### config.mk
export PLATFORM = ihp-sg13g2
export DESIGN_NAME = req_arbiter_flat
export DESIGN_NICKNAME = d
export VERILOG_FILES = /design/src/rtl/req_arbiter_if.sv /design/src/rtl/req_arbiter.sv /design/src/flat_wrapper.sv
export SDC_FILE = /design/constraint.sdc
export NUM_CORES = 1
export LEC_CHECK = 0
export BUFFER_PORTS_ARGS = -buffer_cell sg13g2_buf_2
export CORE_MARGIN = 22
export CORE_UTILIZATION = 40
export CTS_CLUSTER_SIZE = 5
export DETAILED_ROUTE_END_ITERATION = 8
export SYNTH_ARGS = -nofsm -noshare
export SYNTH_HDL_FRONTEND = slang
export SYNTH_SLANG_ARGS = --single-unit
### constraint.sdc
create_clock -name clk -period 1.2 [get_ports clk]
set_input_delay 0 -clock clk [delete_from_list [all_inputs] [get_ports clk]]
set_output_delay 0 -clock clk [all_outputs]
set_load 0.02 [all_outputs]
### src/rtl/req_arbiter_if.sv
// Request/grant bundle between requesters and the round-robin arbiter.
// master = requester/resource side, slave = arbiter side.
interface req_arbiter_if #(
  parameter int NUM_REQ   = 4,
  parameter int SEL_WIDTH = 4
);
  logic [NUM_REQ-1:0]   req;
  logic                 done;
  logic [NUM_REQ-1:0]   gnt;
  logic                 gnt_valid;
  logic [SEL_WIDTH-1:0] sel;
  logic                 timeout;
  logic                 busy;

  modport master (
    output req,
    output done,
    input  gnt,
    input  gnt_valid,
    input  sel,
    input  timeout,
    input  busy
  );

  modport slave (
    input  req,
    input  done,
    output gnt,
    output gnt_valid,
    output sel,
    output timeout,
    output busy
  );
endinterface

### src/rtl/req_arbiter.sv
// Round-robin arbiter for one shared datapath resource.
// Holds a grant until done, abandon or hold timeout; one idle gap between grants.
module req_arbiter #(
  parameter int NUM_REQ   = 4,
  parameter int SEL_WIDTH = 4,
  parameter int MAX_HOLD  = 64
) (
  input logic          clk,
  input logic          rst,
  req_arbiter_if.slave arb
);

  localparam int CNT_W = (MAX_HOLD > 0) ? $clog2(MAX_HOLD + 1) : 1;
  localparam bit HOLD_EN = (MAX_HOLD != 0);
  localparam logic [CNT_W-1:0] CNT_MAX = CNT_W'(MAX_HOLD);
  localparam logic [CNT_W-1:0] CNT_LAST = CNT_W'(MAX_HOLD - 1);
  localparam logic [SEL_WIDTH-1:0] LAST_IDX = SEL_WIDTH'(NUM_REQ - 1);

  if (NUM_REQ < 2 || NUM_REQ > 16) begin : g_bad_num
    $error("req_arbiter: NUM_REQ out of range");
  end
  if ((1 << SEL_WIDTH) < NUM_REQ) begin : g_bad_sel
    $error("req_arbiter: SEL_WIDTH too narrow");
  end

  typedef enum logic {
    S_IDLE = 1'b0,
    S_BUSY = 1'b1
  } state_t;

  state_t               state_q, state_d;
  logic [NUM_REQ-1:0]   gnt_q, gnt_d;
  logic [SEL_WIDTH-1:0] sel_q, sel_d;
  logic [SEL_WIDTH-1:0] ptr_q, ptr_d;
  logic [CNT_W-1:0]     cnt_q, cnt_d;
  logic                 tmo_q, tmo_d;

  logic [NUM_REQ-1:0]   hi_oh, lo_oh, win_oh;
  logic [SEL_WIDTH-1:0] hi_idx, lo_idx, win_idx;
  logic                 hi_hit, lo_hit;
  logic                 own_req;
  logic                 hold_hit;
  logic                 release_now;

  // Rotating search: first hit at or above ptr, else first hit overall.
  always_comb begin
    hi_oh  = '0;
    lo_oh  = '0;
    hi_idx = '0;
    lo_idx = '0;
    hi_hit = 1'b0;
    lo_hit = 1'b0;
    for (int i = 0; i < NUM_REQ; i++) begin
      if (arb.req[i] && !lo_hit) begin
        lo_hit   = 1'b1;
        lo_idx   = SEL_WIDTH'(i);
        lo_oh[i] = 1'b1;
      end
      if (arb.req[i] && !hi_hit &&
          SEL_WIDTH'(i) >= ptr_q) begin
        hi_hit   = 1'b1;
        hi_idx   = SEL_WIDTH'(i);
        hi_oh[i] = 1'b1;
      end
    end
  end

  assign win_oh  = hi_hit ? hi_oh : lo_oh;
  assign win_idx = hi_hit ? hi_idx : lo_idx;

  assign own_req  = |(gnt_q & arb.req);
  assign hold_hit = HOLD_EN && (cnt_q == CNT_LAST);
  assign release_now = arb.done || !own_req || hold_hit;

  // Next-state and next-output logic; release causes checked done first.
  always_comb begin
    state_d = state_q;
    gnt_d   = gnt_q;
    sel_d   = sel_q;
    ptr_d   = ptr_q;
    cnt_d   = cnt_q;
    tmo_d   = 1'b0;
    unique case (state_q)
      S_IDLE: begin
        if (lo_hit) begin
          state_d = S_BUSY;
          gnt_d   = win_oh;
          sel_d   = win_idx;
          cnt_d   = '0;
        end
      end
      S_BUSY: begin
        if (HOLD_EN && cnt_q != CNT_MAX) begin
          cnt_d = cnt_q + 1'b1;
        end
        if (release_now) begin
          state_d = S_IDLE;
          gnt_d   = '0;
          ptr_d   = (sel_q == LAST_IDX) ? '0
                                         : sel_q + 1'b1;
          tmo_d   = !arb.done && own_req && hold_hit;
        end
      end
      default: begin
        state_d = S_IDLE;
        gnt_d   = '0;
      end
    endcase
  end

  // State and registered outputs, synchronous reset.
  always_ff @(posedge clk) begin
    if (rst) begin
      state_q <= S_IDLE;
      gnt_q   <= '0;
      sel_q   <= '0;
      ptr_q   <= '0;
      cnt_q   <= '0;
      tmo_q   <= 1'b0;
    end else begin
      state_q <= state_d;
      gnt_q   <= gnt_d;
      sel_q   <= sel_d;
      ptr_q   <= ptr_d;
      cnt_q   <= cnt_d;
      tmo_q   <= tmo_d;
    end
  end

  assign arb.gnt       = gnt_q;
  assign arb.sel       = sel_q;
  assign arb.timeout   = tmo_q;
  assign arb.busy      = (state_q == S_BUSY);
  assign arb.gnt_valid = (state_q == S_BUSY);

endmodule
### src/flat_wrapper.sv
// flat-port wrapper written by rule: the top's interface ports become plain ports
module req_arbiter_flat 
#(
  parameter int NUM_REQ   = 4,
  parameter int SEL_WIDTH = 4,
  parameter int MAX_HOLD  = 64
)
  (clk, rst, arb_req, arb_done, arb_gnt, arb_gnt_valid, arb_sel, arb_timeout, arb_busy);
  req_arbiter_if #(.NUM_REQ(NUM_REQ), .SEL_WIDTH(SEL_WIDTH)) arb_i ();
  input logic clk;
  input logic rst;
  input wire logic [$bits(arb_i.req)-1:0] arb_req;
  input wire logic [$bits(arb_i.done)-1:0] arb_done;
  output wire logic [$bits(arb_i.gnt)-1:0] arb_gnt;
  output wire logic [$bits(arb_i.gnt_valid)-1:0] arb_gnt_valid;
  output wire logic [$bits(arb_i.sel)-1:0] arb_sel;
  output wire logic [$bits(arb_i.timeout)-1:0] arb_timeout;
  output wire logic [$bits(arb_i.busy)-1:0] arb_busy;
  assign arb_i.req = arb_req;
  assign arb_i.done = arb_done;
  assign arb_gnt = arb_i.gnt;
  assign arb_gnt_valid = arb_i.gnt_valid;
  assign arb_sel = arb_i.sel;
  assign arb_timeout = arb_i.timeout;
  assign arb_busy = arb_i.busy;
  req_arbiter #(.NUM_REQ(NUM_REQ), .SEL_WIDTH(SEL_WIDTH), .MAX_HOLD(MAX_HOLD)) u_core (.clk(clk), .rst(rst), .arb(arb_i));
endmodule
==> metrics.txt, run 1 <==
Synth top cells by count=dfrbpq_1 (17), nor2_1 (14), a21oi_1 (11); first-pass GRT wire length=about 5 mm; Area Growth Syn to Fin=17.8%; DR DRC count=0; type of destination of the critical path=register; Synth Flop Type=dfrbpq_1; slowest CP cell=dfrbpq_1; setup violators final=0; Max Root-Sink Buffers=2; Post-Layout Inst Area=approximately 2100 µm²; proportion of layout cells with a drive suffix above 1=between 10% and 20%; crit start category=register; clk sinks=17; most frequent cell on the critical path=o21ai_1; Clock Pin Slew Worst Setup and Hold Paths=0.06 ns; max-fanout violation count=0; nets=161; worst vdd ir=roughly 3.0 mV; worst-path cell chain=nand4_1 -> o21ai_1 -> o21ai_1 -> a21oi_1 -> nor2_1; Slew headroom=between 90% and 100%; Metal2 WL=around 1.7 mm; Via-to-Cell Ratio=~5.5; max-cap viol count=0; Initial DRC Count=between 60 and 70; mean post-synth cell area=around 15 µm²; top cell type's share of synthesized area=a little under half; Die Wd=approximately 110 µm; WP data arrival=about 1.1 ns; hold_buf cts=1; Placeable Area=4230 µm²; slew at the pin closest to its max-slew limit=~0.21 ns; Req. time, crit path=approximately 1.3 ns; total track usage=under 10%; Leakage=between 100 and 150 nW; drt wl/cell=just under 20 µm; number of routed nets with antenna violations=0; CP Class=register to register; Min-Delay Path Class=input pin to register; post-synthesis cell type count=28; # IOs=18; initial antenna violation count=0; RSZ-0062 raised after global routing=no; gate count of the mapped netlist=~120; worst skew pair latency=around 0.19 ns; max incr delay on CP=between 0.2 and 0.25 ns; Max Used Layer=Metal5; total number of vias=~860; Tcrit/Tclk final=a little under nine tenths; Initial DRT Pass Iterations=4; placement-stage cell area=approximately 2000 µm²; clk_skew=0.00399 ns; Synth Register Bits=17; Pwr Density=568 nW/µm²; Inserted Diodes=0; root buffer cell=buf_2; Final Max Slew Viols=0; Post-CTS Setup Repair Bufs=0; Max FO, Critical Path=6; CTS buffer count=5; Rows=17; synthesized area=approximately 1800 µm²; synth top area cells=dfrbpq_1 (48%), nor2_1 (5.8%), a21oi_1 (5.7%), o21ai_1 (5.2%), nand2_1 (2.9%); Post-Route Utilization=48.9%; worst setup margin=around 0.18 ns; Setup TNS=0 ns; Synth Warn #=1; # resized after CTS=0; vias in the first global route=a little over 800; gpl congestion=around 0.5; top-count cell post-synth=dfrbpq_1; Starting Density=between 40% and 50%; Port Buffer Count=15; fmax=slightly below 1000 MHz; largest net degree at the start of global routing=9; Final HPWL DP=~2.4 mm; grt total ovfl=0; Tapcells=0; Metal3 wire length=roughly 1.2 mm; outcome=completed; CTS tree=done; worst slack at placement=0.206 ns; Seq/Total Area, Yosys=between 40% and 50%; Die Area=~12,000 µm²; Metal4 routed WL=approximately 95 µm; H-tree levels=2; fin crit period=roughly 1 ns; Synth area leader=dfrbpq_1; total power=between 1 and 1.5 mW; Die Height=around 110 µm; Final Hold Viols=0; Detailed Route WL=3.08 mm
-- layer usage --
layer	vias up	track usage, %
Metal5	-	0
Metal1	464	-
Metal3	28	5.31
Metal4	2	0
Metal2	363	11.0
-- where the power goes --
part           internal [mW]  switching (mW)  total (mW)
clock                 0.0900           0.125       0.215
sequential             0.795          0.0149       0.810
combinational         0.0598          0.0873       0.147
-- cell families (layout without fill, tap and decap cells) --
logic type | count (synthesis) | in the layout | share of synthesized area, %
AO/OA/AOI/OAI | 28 | 28 | 15.5
XOR/XNOR | 5 | 5 | 4.14
buffers and inverters | 12 | 35 | 5.38
flip-flops | 17 | 17 | 47.5
multiplexers | 1 | 1 | 1.04
other | 2 | 19 | 0.828
AND/OR/NAND/NOR | 50 | 50 | 25.6
-- final cells by class --
cell class                      count  area (µm²)
Fill cell                         271        2160
Sequential cell                    17         833
Multi-Input combinational cell     84         811
Timing Repair Buffer               21         189
Tie cell                           19         138
Clock buffer                        5        45.4
Inverter                            6        32.7
Clock inverter                      3        16.3
-- sequential cells by signal (all words and copies together), names as in the netlist --
| name | cells |
|---|---|
| u_core.ptr_q | 2 |
| u_core.cnt_q | 7 |
| u_core.arb.gnt | 4 |
| u_core.arb.timeout | 1 |
| u_core.arb.busy | 1 |
| u_core.arb.sel | 2 |
-- metrics by stage --
| step | hold WS, ns | std cells |
|---|---|---|
| floorplan | 0.0587 | 132 |
| global placement | 0.137 | 146 |
| detailed placement | 0.133 | 146 |
| CTS | 0.0428 | 155 |
| global route | 0.0509 | 155 |
| finish | 0.0557 | 155 |
-- worst paths after layout --
kind                            depth (start not counted)                 end               from  slack, ns
worst max register to register                          5   u_core.arb.gnt[1]    u_core.cnt_q[0]       0.18
worst max-delay path                                    5   u_core.arb.gnt[1]    u_core.cnt_q[0]       0.18
worst min register to register                          2   u_core.arb.gnt[3]  u_core.arb.gnt[3]       0.33
worst min-delay path                                    3  u_core.arb.timeout           arb_done       0.06
-- worst max-delay path, delay by kind of cell (launching register included) --
kind	cells	cell delay, ns
flops	1	0.24
simple gates	2	0.26
compound gates	3	0.42
-- layout by cell type, fill, tap and decap left out --
cell,Yosys,routed
nor4_1,2,2
inv_1,6,9
dlygate4sd3_1,0,1
buf_1,4,5
nand3_1,4,4
a21o_1,3,3
nor2_1,14,14
tielo,1,2
nor2b_1,4,4
o21ai_1,10,10
nor3_1,4,4
xnor2_1,2,2
nand2_1,7,7
nand3b_1,2,2
or2_1,2,2
tiehi,1,17
xor2_1,3,3
buf_2,1,20
dfrbpq_1,17,17
and2_1,1,1
mux2_1,1,1
nor4_2,1,1
or2_2,1,1
a22oi_1,4,4
nand2b_1,4,4
nor2_2,1,1
nand4_1,3,3
a21oi_1,11,11
Power figures use the tool's default switching activity.
==> run 2, diff against run 1 <==
--- a/config.mk
+++ b/config.mk
@@ -10,6 +10,7 @@
 export CORE_UTILIZATION = 40
 export CTS_CLUSTER_SIZE = 5
 export DETAILED_ROUTE_END_ITERATION = 8
+export MAX_ROUTING_LAYER = Metal4
 export SYNTH_ARGS = -nofsm -noshare
 export SYNTH_HDL_FRONTEND = slang
 export SYNTH_SLANG_ARGS = --single-unit
==> run 2 against run 1 <==
Hold slack got worse by 0.0029 ns; first-iteration DRC count rose by 8.8%; total power barely moved; fmax rose by 0.35%; sequential share of layout area did not move; via count fell by 1.8%; critical path depth did not move; combinational power barely moved; cell area did not move; clock-buffer cell count did not move; largest cell class unchanged.
==> metrics.txt, run 2 (synthesis results as in run 1) <==
Sequential Power Share=between 60 and 70%; commonest non-fill, non-tap cell in the layout=buf_2; # IOs=18; Tcrit/Tclk final=~85%; max incr delay on CP=0.24 ns; Via-to-Cell Ratio=roughly 5.4; clock share of power=a little under a fifth; max reg flops=7; Power Internal=~940 µW; Initial DRC Count=74; total number of vias=~840; Max Root-Sink Buffers=2; type of destination of the critical path=register; outcome=completed; CTS buffer count=5; CP Class=register to register; most used routing layer=Metal2; Final Hold Viols=0; worst skew pair latency=roughly 0.19 ns; nets=161; grt Metal3 use=5.28%; slowest CP cell=dfrbpq_1; number of routed nets with antenna violations=0; Die Height=110 µm; WP data arrival=1.10 ns; root buffer cell=buf_2; initial antenna violation count=0; Area Growth Syn to Fin=17.8%; # resized after CTS=0; proportion of layout cells with a drive suffix above 1=14.8%; Max FO, Critical Path=6; Leakage=138 nW; Initial DRT Pass Iterations=4; Die Wd=roughly 110 µm; Inserted Diodes=0; fin crit period=~1.0 ns; Metal2 usage=between 10% and 20%; largest delay contributor family on the critical path=compound AO/OA/AOI/OAI gates; Comb pwr share=around 13%; crit start category=register; vias in the first global route=a little over 800; grt total ovfl=0; Rows=17; first-pass GRT wire length=between 5 and 6 mm; Die Area=approximately 12,000 µm²; most frequent cell on the critical path=o21ai_1; Setup TNS=0 ns; worst-path cell chain=nand4_1 -> o21ai_1 -> o21ai_1 -> a22oi_1 -> nor2_1; Psw=about 230 µW; clk_skew=0.00451 ns; worst path bufs/invs=0; slew at the pin closest to its max-slew limit=about 0.21 ns; H-tree levels=2; sw frac=between 10% and 20%; RSZ-0062 raised after global routing=no; commonest non-fill, non-tap cells in the layout=buf_2 (20), dfrbpq_1 (17), tiehi (17), nor2_1 (14), a21oi_1 (11); max-fanout violation count=0; Filler Cell Count=about 270; Req. time, crit path=1.28 ns; fmax=just under 1000 MHz; CTS tree=done; largest net degree at the start of global routing=9; Final HPWL DP=roughly 2.4 mm; clk sinks=17; total track usage=5.42%; Post-Route Utilization=between 40% and 50%; worst vdd ir=just over 3 mV; Tapcells=0; max-cap viol count=0; GR Util Metal4=0%; Clock Pin Slew Worst Setup and Hold Paths=around 0.06 ns; Pwr Density=568 nW/µm²; Port Buffer Count=15; Slew headroom=between 90% and 100%; Starting Density=41.5%; Final Max Slew Viols=0; Reg with most FFs=u_core.cnt_q; Placeable Area=between 4000 and 5000 µm²; Min-Delay Path Class=input pin to register; drt wl/cell=between 15 and 20 µm; Detailed Route WL=3.08 mm; DR DRC count=0; setup violators final=0; gpl congestion=0.612
## run 2: cell counts in the layout (fill, tap and decap cells not counted)
Identical to the previous run, type by type.
## run 2: final timing paths
path / from / to / slack, ns / cells past startpoint
setup / recovery: u_core.cnt_q[0] / u_core.arb.gnt[0] / 0.18 / 5
hold / removal: arb_done / u_core.arb.timeout / 0.05 / 3
setup reg to reg: u_core.cnt_q[0] / u_core.arb.gnt[0] / 0.18 / 5
hold reg to reg: u_core.arb.gnt[3] / u_core.arb.gnt[3] / 0.33 / 2
## run 2: layout make-up
class                   instances  area (µm²)  share of cell area [%]
inverters                       6        32.7                    1.58
clock buffers                   5        45.4                    2.20
flip-flops and latches         17         833                    40.3
tie cells                      19         138                    6.68
clock inverters                 3        16.3                   0.791
repair buffers                 21         189                    9.14
multi-input cells              84         811                    39.3
## run 2: metal layers
metal   share of wire [%]  wire, µm
Metal3                 40      1220
Metal5                  0         0
Metal4                4.3       132
Metal2                 56      1730
## run 2: repair_timing
item / in CTS / in global routing
hold endpoints to repair: 1 / 0
setup buffers: 0 / 0
hold buffers: 1 / 0
## run 2: metrics by stage
stage	area, µm²	power (mW)	worst slack [ns]	hold slack, ns	std cells
4_1_cts	2060	1.18	0.198	0.0428	155
5_1_grt	2060	1.23	0.0741	0.0510	155
6_report	2060	1.17	0.180	0.0528	155
3_5_place_dp	1990	0.965	0.206	0.133	146
3_3_place_gp	1990	0.964	0.227	0.137	146
2_1_floorplan	1880	0.923	0.221	0.0587	132
## run 2: worst reg2reg max path, stage by stage (launching register included)
cell	delay, ns
dfrbpq_1	0.24
nand4_1	0.22
o21ai_1	0.16
o21ai_1	0.14
a22oi_1	0.12
nor2_1	0.04
## run 2: power groups by stage
stage / Sequential [mW] / Clock, mW / Combinational, mW
CTS: 0.809 / 0.226 / 0.146
global placement: 0.821 / 0 / 0.143
detailed placement: 0.821 / 0 / 0.143
global route: 0.811 / 0.258 / 0.164
finish: 0.810 / 0.216 / 0.146
floorplan: 0.826 / 0 / 0.0970
==> run 3, diff against run 2 <==
--- a/config.mk
+++ b/config.mk
@@ -6,11 +6,13 @@
 export NUM_CORES = 1
 export LEC_CHECK = 0
 export BUFFER_PORTS_ARGS = -buffer_cell sg13g2_buf_2
-export CORE_MARGIN = 22
+export CORE_MARGIN = 20
 export CORE_UTILIZATION = 40
 export CTS_CLUSTER_SIZE = 5
 export DETAILED_ROUTE_END_ITERATION = 8
+export HOLD_SLACK_MARGIN = 0.02
 export MAX_ROUTING_LAYER = Metal4
+export REMOVE_ABC_BUFFERS = 1
 export SYNTH_ARGS = -nofsm -noshare
 export SYNTH_HDL_FRONTEND = slang
 export SYNTH_SLANG_ARGS = --single-unit
==> run 3 against run 2 <==
Core utilization increased by 2.9 points; final cell count down 0.65%; largest cell class unchanged; via count rose by 1.3%; clock power hardly changed.
==> metrics.txt, run 3 (synthesis results as in run 1) <==
outcome=completed; sw frac=~19%; clock share of power=approximately 19%; Metal3 wire length=around 1.3 mm; Power Internal=944 µW; total number of vias=roughly 850; Port Buffer Count=15; Initial DRT Pass Iterations=4; max reg flops=7; Inserted Diodes=0; R2R depth=5; Die Area=roughly 11,000 µm²; nets=between 150 and 200; setup violators final=0; # IOs=18; Max Root-Sink Buffers=2; RSZ-0062 raised after global routing=no; Final Max Slew Viols=0; Final Hold Viols=0; Req. time, crit path=1.26 ns; Area Growth Syn to Fin=17.4%; Psw=between 200 and 250 µW; Max FO, Critical Path=5; worst skew pair latency=between 0.15 and 0.2 ns; Sequential Power Share=a little over two thirds; CP Class=register to register; type of destination of the critical path=register; max-fanout violation count=0; Via-to-Cell Ratio=~5.5; Starting Density=44.1%; WP data arrival=~1.1 ns; root buffer cell=buf_2; Metal2 WL=1.69 mm; Filler Cell Count=around 250; HP Start=arb_done; crit start category=register; Hold Path Stages=3; fin crit period=roughly 1.1 ns; max-cap viol count=0; CTS tree=done; H-tree levels=2; CTS buffer count=5; Leakage=123 nW; proportion of layout cells with a drive suffix above 1=14.9%; drt wl/cell=around 20 µm; Die Height=roughly 110 µm; worst slack at placement=0.170 ns; Clock Pin Slew Worst Setup and Hold Paths=about 0.05 ns; Die Wd=106 µm; total power=1.17 mW; slew at the pin closest to its max-slew limit=between 0.2 and 0.25 ns; commonest non-fill, non-tap cells in the layout=buf_2 (20), dfrbpq_1 (17), tiehi (17), nor2_1 (14), a21oi_1 (11); Slew headroom=91.1%; clk sinks=17; commonest non-fill, non-tap cell in the layout=buf_2; worst vdd ir=~3.4 mV; total track usage=between 5 and 6%; first-pass GRT wire length=approximately 5 mm; Critical R2R Launch=u_core.cnt_q[1]; worst setup margin=about 0.15 ns; FF-to-FF End=u_core.ptr_q[1]; number of routed nets with antenna violations=0; largest net degree at the start of global routing=9; WHS Endpoint=u_core.arb.timeout; Detailed Route WL=slightly above 3 mm; gpl congestion=0.553; Pwr Density=between 500 and 600 nW/µm²; Reg with most FFs=u_core.cnt_q; grt total ovfl=0; Post-CTS Setup Repair Bufs=0; r2r setup slk=~0.15 ns; Comb pwr share=about an eighth; DR DRC count=0; Tapcells=0; Min-Delay Path Class=input pin to register; Metal4 routed WL=~90 µm; Placeable Area=around 4000 µm²; Initial DRC Count=58; vias in the first global route=873; clk_skew=0.00325 ns; initial antenna violation count=0; Rows=16; non-filler cells, final=between 150 and 200; fmax=about 950 MHz; Final HPWL DP=between 2 and 2.5 mm; number of cells after detailed placement=around 150; Tcrit/Tclk final=87.7%; Hold Worst Slack=between 0.05 and 0.06 ns; Setup TNS=0 ns
## run 3: changes by cell type in the layout (fill, tap and decap cells not counted), sizes merged
cell,delta
buf,-1
## run 3: area by class of cell
type,instances,area (µm²),area share [%]
clock inverter,3,16.3,0.794
sequential,17,833,40.5
inverter,6,32.7,1.59
multi-input combinational,84,811,39.4
tie,19,138,6.70
clock buffer,5,45.4,2.20
timing repair buffer,20,181,8.82
## run 3: critical path, cell delays in order, from the launching register on
cell and delay (ns):
dfrbpq_1 0.23, nand4_1 0.24, nor2_1 0.11, o21ai_1 0.13
nor2b_1 0.11, nor3_1 0.10
## run 3: what timing repair did
| action | CTS | global route |
|---|---|---|
| endpoints found under the setup margin | 0 | 1 |
| hold endpoints to repair | 1 | 0 |
| hold buffers | 1 | 0 |
| gates resized for setup | 0 | 0 |
## run 3: worst max-delay path by stage
stage	end	slack [ns]	depth (start not counted)	startpoint
final	u_core.ptr_q[1]	0.15	5	u_core.cnt_q[1]
after global routing	u_core.ptr_q[1]	0.01	5	u_core.cnt_q[1]
after CTS	u_core.ptr_q[1]	0.14	5	u_core.cnt_q[0]
after detailed placement	u_core.ptr_q[1]	0.17	5	u_core.cnt_q[0]
after global placement	u_core.arb.gnt[0]	0.16	5	u_core.cnt_q[0]
after floorplan	u_core.cnt_q[5]	0.14	5	u_core.arb.busy
## run 3: power groups by stage
stage	clock network, mW	logic, mW	registers, mW
6_report	0.216	0.141	0.813
5_1_grt	0.252	0.161	0.814
4_1_cts	0.228	0.141	0.813
3_5_place_dp	0	0.138	0.825
3_3_place_gp	0	0.138	0.824
2_1_floorplan	0	0.0770	0.833
## run 3: through the flow
step	utilization (%)	instance area, µm²
6_report	51.7	2060
5_1_grt	51.7	2060
4_1_cts	51.7	2060
3_5_place_dp	49.8	1980
3_3_place_gp	49.8	1980
2_1_floorplan	-	1810
## run 3: per-layer routing
layer | up-vias | global-route usage [%] | part of all wire, %
Metal3 | 23 | 6.32 | 42
Metal2 | 366 | 11.2 | 55
Metal1 | 464 | - | -
Metal5 | - | - | 0
Metal4 | 0 | 0 | 3.0
